`src/rtl/instruction_fetch.sv`:
```
// rtl/instruction_fetch.sv - single-outstanding instruction fetch stage between program_counter and decode
// Optional feature macro: FETCH_ALIGN_CHECK_EN (fault on a misaligned PC instead of masking the low bits)
module instruction_fetch #(
  parameter int TIMEOUT_CYCLES = 256,
  parameter int TO_WIDTH       = 9
) (
  input  logic        i_clk,
  input  logic        i_reset,
  input  logic        i_enable,
  input  logic [31:0] i_PC,
  output logic        o_load_PC,
  output logic [31:0] o_mem_addr,
  output logic        o_mem_read,
  input  logic        i_mem_DV,
  input  logic [31:0] i_mem_data,
  output logic [31:0] o_instr,
  output logic [31:0] o_instr_PC,
  output logic        o_instr_DV,
  input  logic        i_instr_ack,
  input  logic        i_flush,
  output logic        o_fetch_fault
);

  typedef enum logic [2:0] {
    S_IDLE  = 3'd0,
    S_FETCH = 3'd1,
    S_VALID = 3'd2,
    S_STEP  = 3'd3,
    S_FAULT = 3'd4
  } state_t;

  // A zero TIMEOUT_CYCLES disables the watchdog entirely; the counter then stays at zero.
  localparam bit                  TO_EN   = (TIMEOUT_CYCLES > 0);
  localparam logic [TO_WIDTH-1:0] TO_LAST = TO_WIDTH'(TO_EN ? TIMEOUT_CYCLES - 1 : 0);
  localparam logic [TO_WIDTH-1:0] TO_ONE  = {{(TO_WIDTH-1){1'b0}}, 1'b1};

  state_t              state;
  state_t              next_state;
  logic                drop;
  logic [TO_WIDTH-1:0] to_count;
  logic [31:0]         pc_aligned;
  logic                misaligned;
  logic                timeout_hit;
  logic                start_fetch;
  logic                capture;

  assign pc_aligned = {i_PC[31:2], 2'b00};

`ifdef FETCH_ALIGN_CHECK_EN
  assign misaligned = (i_PC[1:0] != 2'b00);
`else
  // Low PC bits are simply masked off; keep them referenced so they are visibly intentional.
  logic unused_pc_low;
  assign misaligned    = 1'b0;
  assign unused_pc_low = ^i_PC[1:0];
`endif

  // Watchdog fires on the last permitted wait cycle unless data arrives in that same cycle.
  assign timeout_hit = TO_EN && (to_count == TO_LAST) && !i_mem_DV;

  // A read that was flushed (now or earlier) still completes, but its data is thrown away.
  assign capture     = (state == S_FETCH) && i_mem_DV && !drop && !i_flush;
  assign start_fetch = (state == S_IDLE) && i_enable && !misaligned;

  // State register.
  always_ff @(posedge i_clk) begin
    if (i_reset) begin
      state <= S_IDLE;
    end else begin
      state <= next_state;
    end
  end

  // Next-state logic and the state-decoded strobes.
  always_comb begin
    next_state = state;
    o_mem_read = 1'b0;
    o_instr_DV = 1'b0;
    o_load_PC  = 1'b0;
    case (state)
      S_IDLE: begin
        if (i_enable) begin
          next_state = misaligned ? S_FAULT : S_FETCH;
        end
      end
      S_FETCH: begin
        o_mem_read = 1'b1;
        if (i_mem_DV) begin
          next_state = (drop || i_flush) ? S_STEP : S_VALID;
        end else if (timeout_hit) begin
          next_state = S_FAULT;
        end
      end
      S_VALID: begin
        o_instr_DV = 1'b1;
        // Flush and ack lead to the same place; a flush simply means decode never took it.
        if (i_flush || i_instr_ack) begin
          next_state = S_STEP;
        end
      end
      S_STEP: begin
        o_load_PC  = 1'b1;
        next_state = S_IDLE;
      end
      S_FAULT: begin
        next_state = S_FAULT;
      end
      default: begin
        next_state = S_IDLE;
      end
    endcase
  end

  // Latch the fetch address once per instruction; it stays put until the next fetch starts.
  always_ff @(posedge i_clk) begin
    if (i_reset) begin
      o_mem_addr <= 32'd0;
      o_instr_PC <= 32'd0;
    end else if (start_fetch) begin
      o_mem_addr <= pc_aligned;
      o_instr_PC <= pc_aligned;
    end
  end

  // Capture returned instruction data only for a read that has not been flushed.
  always_ff @(posedge i_clk) begin
    if (i_reset) begin
      o_instr <= 32'd0;
    end else if (capture) begin
      o_instr <= i_mem_data;
    end
  end

  // Drop flag remembers a flush seen while the read is still outstanding.
  always_ff @(posedge i_clk) begin
    if (i_reset) begin
      drop <= 1'b0;
    end else if (state == S_FETCH) begin
      if (i_mem_DV) begin
        drop <= 1'b0;
      end else if (i_flush) begin
        drop <= 1'b1;
      end
    end else begin
      drop <= 1'b0;
    end
  end

  // Wait-cycle counter: runs only while a read is outstanding, cleared everywhere else.
  always_ff @(posedge i_clk) begin
    if (i_reset) begin
      to_count <= '0;
    end else if (TO_EN && (state == S_FETCH)) begin
      to_count <= to_count + TO_ONE;
    end else begin
      to_count <= '0;
    end
  end

  // Sticky fault flag, set on any entry into S_FAULT and cleared only by reset.
  always_ff @(posedge i_clk) begin
    if (i_reset) begin
      o_fetch_fault <= 1'b0;
    end else if ((next_state == S_FAULT) && (state != S_FAULT)) begin
      o_fetch_fault <= 1'b1;
    end
  end

endmodule
```
`config.mk`:
```
export PLATFORM = asap7
export DESIGN_NAME = instruction_fetch
export DESIGN_NICKNAME = d
export VERILOG_FILES = /design/src/rtl/instruction_fetch.sv
export SDC_FILE = /design/constraint.sdc
export NUM_CORES = 1
export LEC_CHECK = 0
export ABC_AREA = 1
export BUFFER_PORTS_ARGS = -buffer_cell BUFx4_ASAP7_75t_R
export CORE_MARGIN = 2.5
export CORE_UTILIZATION = 45
export CORNER = TC
export DETAILED_ROUTE_END_ITERATION = 10
export PLACE_DENSITY = 0.76
export REMOVE_ABC_BUFFERS = 1
export SYNTH_ARGS = -nofsm -noshare
export SYNTH_HDL_FRONTEND = slang
export SYNTH_SLANG_ARGS = --single-unit
```
`constraint.sdc`:
```
# times in ps, capacitances in fF
create_clock -name i_clk -period 590 [get_ports i_clk]
set_input_delay 59 -clock i_clk [delete_from_list [all_inputs] [get_ports i_clk]]
set_output_delay 59 -clock i_clk [all_outputs]
set_load 1 [all_outputs]
```
==> results of run 1 <==
cell type report:
class | count | area [sq um]
inverter | 75 | 3.310
fill | 587 | 42.01
timing repair buffer | 166 | 16.96
sequential | 76 | 22.16
multi-input combinational | 178 | 18.88
clock inverter | 1 | 0.07290
tap | 76 | 2.216
tie | 4 | 0.1750
clock buffer | 14 | 1.152
kinds of logic after synthesis:
| family | count (synthesis) |
|---|---|
| buf+inv | 133 |
| xor+xnor | 1 |
| simple gates | 70 |
| other cells | 1 |
| flops | 76 |
| compound gates | 107 |
final timing paths:
kind	slack (ps)	from	endpoint	depth (start not counted)
max	267	state[0]$_SDFF_PP0_	o_mem_addr[17]$_SDFFE_PP0P_	4
min reg2reg	51	o_instr[17]$_SDFFE_PP0P_	o_instr[17]$_SDFFE_PP0P_	1
max reg2reg	267	state[0]$_SDFF_PP0_	o_mem_addr[17]$_SDFFE_PP0P_	4
min	10	i_reset	state[0]$_SDFF_PP0_	2
sequential cells by signal, indices dropped and copies added (netlist names):
| signal | flops |
|---|---|
| to_count | 9 |
| state | 3 |
| o_mem_addr | 30 |
| o_fetch_fault | 1 |
| drop | 1 |
| o_instr | 32 |
cell usage after synthesis:
cell type / n
OA211x2_ASAP7_75t_R: 30
AOI21x1_ASAP7_75t_R: 37
BUFx4_ASAP7_75t_R: 1
OAI21x1_ASAP7_75t_R: 32
AND2x2_ASAP7_75t_R: 4
OR3x1_ASAP7_75t_R: 32
TIELOx1_ASAP7_75t_R: 1
OA21x2_ASAP7_75t_R: 4
NAND2x1_ASAP7_75t_R: 9
INVx2_ASAP7_75t_R: 1
NAND3x1_ASAP7_75t_R: 2
BUFx6f_ASAP7_75t_R: 3
BUFx12f_ASAP7_75t_R: 4
DFFHQNx1_ASAP7_75t_R: 76
NOR2x1_ASAP7_75t_R: 11
AND3x1_ASAP7_75t_R: 8
INVx1_ASAP7_75t_R: 74
OR2x2_ASAP7_75t_R: 1
XNOR2x2_ASAP7_75t_R: 1
NAND2x2_ASAP7_75t_R: 1
AND3x2_ASAP7_75t_R: 1
AO21x1_ASAP7_75t_R: 4
BUFx2_ASAP7_75t_R: 48
NOR3x1_ASAP7_75t_R: 1
BUFx4f_ASAP7_75t_R: 2
routing by layer:
metal | vias up | wire length [microns] | global-route usage, % | part of all wire, %
M1 | 1453 | - | - | -
M2 | 1871 | 409 | 10.94 | 32
M3 | 241 | 516 | 10.82 | 40
M4 | 140 | 143 | 3.642 | 11
M5 | 2 | 212 | 6.740 | 17
M6 | 0 | 0 | 0 | 0
M7 | - | 0 | 0 | 0
worst register-to-register path, delay by kind of cell (launching register included):
family | cells | stage delay, ps
compound gates | 1 | 59
simple gates | 2 | 147
flops | 1 | 69
buf+inv | 1 | 47
power by group:
part	total (uW)	switching (uW)	internal, uW
combinational	87.1	37.2	49.9
clock	78.3	49.9	28.4
sequential	171	4.71	166
per-stage QoR:
| step | area, sq um | total power, uW | util [%] | setup WS (ps) |
|---|---|---|---|---|
| detailed placement | 63.70 | 266.2 | 59.57 | 268.3 |
| finish | 64.92 | 336.5 | 60.72 | 266.6 |
| CTS | 64.92 | 339.2 | 60.72 | 271.2 |
| floorplan | 44.51 | 219.8 | - | 202.1 |
| global placement | 63.70 | 265.3 | 59.57 | 271.7 |
| global route | 64.92 | 347.6 | 60.72 | 254.9 |
==> impl_summary.log, run 1 <==
[metrics] fraction of synthesized cell area in xor and xnor cells: 0.3227%
[metrics] total of hold buffers inserted after clock tree synthesis: 0
[metrics] Largest delay share family, worst path: simple AND/OR/NAND/NOR gates
[metrics] Fin Clk Skew: 6.069 ps
[metrics] Clock transition at path regs: 36 ps
[metrics] YS warnings: 1
[metrics] number of global-route vias before repair: 3558
[metrics] initial standard-cell utilization of the core: 46.48%
[metrics] post-synthesis to final-layout area growth: 30.63%
[metrics] final weighted congestion in routability-driven placement: 0.5087
[metrics] maximum achievable frequency: 3092 MHz
[metrics] fraction of layout cells with a size suffix above 1: 43.77%
[metrics] class of the tightest hold or removal check: in -> reg
[metrics] die boundary height: 15.51 microns
[metrics] Worst-Margin Slew: 227.2 ps
[metrics] global-route wire length before repair: 1.956 mm
[metrics] portion of synthesized cell area occupied by the leading cell type: 44.59%
[metrics] detailed-route via count: 3707
[metrics] clock tree from TritonCTS: done
[metrics] Total Nets Final: 580
[metrics] width of the chip: 15.51 microns
[metrics] total CTS buffers: 9
[metrics] share of the yosys chip area belonging to registers: 44.59%
[metrics] post-layout instance count excluding filler cells: 590
[metrics] count of input and output buffers: 163
[metrics] Synth Register Bits: 76
[metrics] simple-gate share of the synthesized area: 12.91%
[metrics] per-instance average area after synthesis: 0.1281 sq um
[metrics] critical path type: reg -> reg
[metrics] Clock Latency Late Sink: 64 ps
[metrics] unrepaired setup endpoints after global routing: false
[metrics] count of unique library cells instantiated by Yosys: 25
[metrics] Post-DRT Antenna Nets: 0
[metrics] via density per instance: 6.283
[metrics] Pre-Repair DR Iteration Count: 3
[metrics] final-report setup violation count: 0
[metrics] maximum vdd drop: 2.181 mV
[metrics] reported leakage power: 0.06248 uW
[metrics] arrival time worst endpoint: 385 ps
[metrics] most common library cell in the layout ignoring fill and taps: BUFx4_ASAP7_75t_R
[metrics] total routing resource utilization after global routing: 6.409%
[metrics] final-layout setup total negative slack: 0 ps
[metrics] max-slew violation total from the final report: 0
[metrics] Relative slew margins: 29.00%
[metrics] largest driver fanout on the critical path: 31
[metrics] combinational family with the most area after synthesis: compound AO/OA/AOI/OAI gates
[metrics] largest area contributor in the synthesized netlist: DFFHQNx1_ASAP7_75t_R
[metrics] cell breakdown of the critical path: NAND2x1 > NOR2x1 > BUFx3 > OA211x2
[metrics] # DRC: 0
[metrics] detailed-route wire length: 1.282 mm
[metrics] DIE AREA: 240.5 sq um
[metrics] buffer and inverter count on the worst path: 1
[metrics] number of hold violations in the final report: 0
[metrics] overflow left after global routing: 0
[metrics] clock root buffer: BUFx2_ASAP7_75t_R
[metrics] # placed instances: 575
[metrics] crit path capture type: register
[metrics] HPWL Detailed: 1.064 mm
[metrics] number of rows created at floorplan: 38
[metrics] total of max-cap violations: 0
[metrics] area inside the core boundary: 106.9 sq um
[metrics] Data required, critical path: 652 ps
[metrics] H-tree depth reported by CTS: 3
[metrics] worst hold-check slack: 10.06 ps
[metrics] Max stage delay on crit path: 108 ps
[metrics] Setup crit start kind: register
[metrics] highest-count cells in the layout ignoring fill and taps: BUFx4_ASAP7_75t_R, DFFHQNx1_ASAP7_75t_R, INVx1_ASAP7_75t_R, AOI21x1_ASAP7_75t_R
[metrics] area fraction in compound gates after synthesis: 24.76%
[metrics] Max stage delay cell, worst path: NAND2x1_ASAP7_75t_R
[metrics] synth top area cells: DFFHQNx1_ASAP7_75t_R, AOI21x1_ASAP7_75t_R, OAI21x1_ASAP7_75t_R
[metrics] number of sinks on the clock net: 76
[metrics] post-synth design cell area: 49.70 sq um
[metrics] setup repair bufs after CTS: 0
[metrics] power density over cell area: 5183 nW/um^2
[metrics] outcome: finished, final reports clean
[metrics] maximum number of buffers from clock root to sink: 2
[metrics] number of I/O pins: 170
[metrics] min Tclk post-route: 323.4 ps
[metrics] largest net degree at the start of global routing: 50
[metrics] per-cell routed wire length: 2.173 microns
[metrics] post-synthesis share of cell area spent on full adders, half adders and majority gates: 0%
[metrics] antenna fix cells: 0
[metrics] synthesized netlist cell count: 388
[metrics] iteration-0 DRC count of the detailed router: 94
[metrics] period utilization: 54.82%
[metrics] post-cts resize count: 0
Note: power is estimated with default switching activity, not from simulation.
==> run 2: changes to the inputs <==
--- a/config.mk
+++ b/config.mk
@@ -8,10 +8,10 @@
 export ABC_AREA = 1
 export BUFFER_PORTS_ARGS = -buffer_cell BUFx4_ASAP7_75t_R
 export CORE_MARGIN = 2.5
-export CORE_UTILIZATION = 45
+export CORE_UTILIZATION = 44
 export CORNER = TC
 export DETAILED_ROUTE_END_ITERATION = 10
-export PLACE_DENSITY = 0.76
+export PLACE_DENSITY = 0.78
 export REMOVE_ABC_BUFFERS = 1
 export SYNTH_ARGS = -nofsm -noshare
 export SYNTH_HDL_FRONTEND = slang
==> constraint.sdc (replaced) <==
# times in ps, capacitances in fF
create_clock -name i_clk -period 288 [get_ports i_clk]
set_input_delay 28.8 -clock i_clk [delete_from_list [all_inputs] [get_ports i_clk]]
set_output_delay 28.8 -clock i_clk [all_outputs]
set_load 1 [all_outputs]
==> run 2 against run 1 <==
Flip-flop and latch count unchanged. Largest cell class is now non-clock buffers. Sequential power grew 100%. Critical path type is now reg -> out. Global-route usage rose by 0.052 points. Wire length grew 6.1%. Critical endpoint is now o_mem_read. Clock skew decreased by 0.59 ps. Clock-buffer cell count unchanged. Setup slack lost 230 ps. Sequential share of layout area down 3.0 points. Final cell count grew 12%. Hold slack worse by 5.5 ps.
==> impl_summary.log, run 2 (synthesized netlist as in run 1, its figures left out) <==
[metrics] outcome: finished, final reports clean
[metrics] maximum vdd drop: 5.141 mV (+140%)
[metrics] internal power component: 593.1 uW (+140%)
[metrics] via density per instance: 5.998 (-4.5%)
[metrics] # DRC: 0 (unchanged)
[metrics] biggest regs: o_instr (32), o_mem_addr (30), to_count (9)
[metrics] Data required, critical path: 259 ps (-392 ps)
[metrics] total power after layout: 797.5 uW (+140%)
[metrics] reported leakage power: 0.06960 uW (+11%)
[metrics] worst hold-check slack: 4.587 ps (-5.469 ps)
[metrics] initial standard-cell utilization of the core: 45.77% (-0.71 points)
[metrics] largest driver fanout on the critical path: 7 (-77%)
[metrics] Clock transition at path regs: 39 ps (+3 ps)
[metrics] minimum setup slack among reg-to-reg paths: 43 ps (-224 ps)
[metrics] pre-CTS WS: 45.17 ps (-223.2 ps)
[metrics] Clock Latency Late Sink: 65 ps (about the same)
[metrics] flip-flop count of the largest register, all copies and words added: 32 (unchanged)
[metrics] total routing resource utilization after global routing: 6.461% (+0.052 points)
[metrics] Filler Cells Inserted: 539 (-8.2%)
[metrics] total CTS buffers: 9 (unchanged)
[metrics] final weighted congestion in routability-driven placement: 0.5213 (+2.5%)
[metrics] detailed-route wire length: 1.360 mm (+6.1%)
[metrics] total of hold buffers inserted after clock tree synthesis: 44 (+44)
[metrics] max-slew violation total from the final report: 0 (unchanged)
[metrics] number of I/O pins: 170 (unchanged)
[metrics] maximum number of buffers from clock root to sink: 2 (unchanged)
[metrics] unrepaired setup endpoints after global routing: false
[metrics] Post-DRT Antenna Nets: 0 (unchanged)
[metrics] Register-to-Register Path Depth: 6 (+2)
[metrics] detailed-route via count: 3965 (+7.0%)
[metrics] clock root buffer: BUFx2_ASAP7_75t_R
[metrics] HPWL Detailed: 1.036 mm (-2.6%)
[metrics] final-layout setup total negative slack: 0 ps (unchanged)
[metrics] critical path type: reg -> out
[metrics] fraction of layout cells with a size suffix above 1: 50.60% (+6.8 points)
[metrics] arrival time worst endpoint: 228 ps (-158 ps)
[metrics] Setup crit start kind: register
[metrics] global-route wire length before repair: 2.010 mm (+2.8%)
[metrics] Switching Fraction: 25.63% (-1.6 points)
[metrics] sequential share of power: 43.9% (-6.9 points)
[metrics] highest-count cells in the layout ignoring fill and taps: BUFx4_ASAP7_75t_R, DFFHQNx1_ASAP7_75t_R, BUFx2_ASAP7_75t_R, INVx1_ASAP7_75t_R, AOI21x1_ASAP7_75t_R
[metrics] Relative slew margins: 73.67% (+45 points)
[metrics] worst setup slack after layout: 31.59 ps (-235.0 ps)
[metrics] relative contribution of combinational cells to total power: 24.4% (-1.5 points)
[metrics] DIE AREA: 244.2 sq um (+1.5%)
[metrics] overflow left after global routing: 0 (unchanged)
[metrics] post-cts resize count: 0 (unchanged)
[metrics] number of rows created at floorplan: 38 (unchanged)
[metrics] clock network fraction of total power: 31.6% (+8.3 points)
[metrics] per-cell routed wire length: 2.057 microns (-5.3%)
[metrics] Fin Clk Skew: 5.475 ps (-0.5938 ps)
[metrics] cell count of the worst hold path: 4 (+2)
[metrics] number of global-route vias before repair: 3770 (+6.0%)
[metrics] antenna fix cells: 0 (unchanged)
[metrics] count of input and output buffers: 163 (unchanged)
[metrics] width of the chip: 15.63 microns (+0.77%)
[metrics] largest net degree at the start of global routing: 34 (-32%)
[metrics] most flop-heavy register: o_instr
[metrics] post-synthesis to final-layout area growth: 43.30%
[metrics] final-report setup violation count: 0 (unchanged)
[metrics] power density over cell area: 11200 nW/um^2 (+120%)
[metrics] number of hold violations in the final report: 0 (unchanged)
[metrics] core utilization of the finished layout: 65.59% (+4.9 points)
[metrics] number of sinks on the clock net: 76 (unchanged)
[metrics] area inside the core boundary: 108.6 sq um (+1.6%)
[metrics] iteration-0 DRC count of the detailed router: 129 (+37%)
[metrics] H-tree depth reported by CTS: 3 (unchanged)
[metrics] maximum achievable frequency: 3900 MHz
[metrics] min Tclk post-route: 256.4 ps
[metrics] setup repair bufs after CTS: 0 (unchanged)
[metrics] Worst-Margin Slew: 84.27 ps (-142.9 ps)
[metrics] clock tree from TritonCTS: done
[metrics] most common library cell in the layout ignoring fill and taps: BUFx4_ASAP7_75t_R
[metrics] Pre-Repair DR Iteration Count: 4 (+1)
[metrics] P_sw: 204.4 uW (+120%)
[metrics] crit path capture type: output pin
[metrics] Total Nets Final: 650 (+12%)
[metrics] total of max-cap violations: 0 (unchanged)
[metrics] die boundary height: 15.63 microns (+0.77%)
[metrics] period utilization: 89.03%
[metrics] class of the tightest hold or removal check: in -> reg
## run 2: changes by cell type in the layout (fill, tap and decap cells not counted), sizes merged
cell	previous run	this run
BUF	180	250
INV	76	77
## run 2: stage by stage
stage	instance area (sq um)	cells
after floorplan	44.51	333
after global placement	64.25	580
after detailed placement	64.25	580
after CTS	69.69	640
after global routing	71.22	661
final	71.22	661
## run 2: final timing paths
path                                  from                  endpoint
setup / recovery       state[0]$_SDFF_PP0_                o_mem_read
hold / removal              i_mem_data[30]  o_instr[30]$_SDFFE_PP0P_
setup reg to reg    to_count[0]$_SDFF_PP0_    to_count[6]$_SDFF_PP0_
hold reg to reg   o_instr[15]$_SDFFE_PP0P_  o_instr[15]$_SDFFE_PP0P_
## run 2: final cells by class
class                           instances  area (sq um)  share of cell area, %
Clock inverter                          2        0.1750                 0.2456
Inverter                               75         3.310                  4.647
Sequential cell                        76         22.16                  31.12
Multi-Input combinational cell        178         18.88                  26.51
Clock buffer                           14         2.056                  2.886
Timing Repair Buffer                  236         22.25                  31.24
Tap cell                               76         2.216                  3.112
Tie cell                                4        0.1750                 0.2456
## run 2: worst max-delay path: stages (launching register included)
cell	delay (ps)
DFFHQNx1_ASAP7_75t_R	69
INVx2_ASAP7_75t_R	16
AND3x2_ASAP7_75t_R	44
BUFx4_ASAP7_75t_R	33
## run 2: metal layers
layer  vias to the layer above  global-route usage (%)  wire length (microns)
M1                        1594                       -                      -
M2                        1998                   12.08                    449
M3                         267                   10.59                    544
M4                         106                   5.161                    213
M5                           0                   4.569                    152
M6                           0                       0                      0
M7                           -                       0                      0
## run 2: power by group through the flow
stage / Sequential [uW] / Combinational (uW) / Clock (uW)
finish: 350 / 195 / 252
global route: 351 / 206 / 265
CTS: 350 / 192 / 255
detailed placement: 365 / 181 / 0
global placement: 364 / 179 / 0
floorplan: 364 / 86.5 / 0
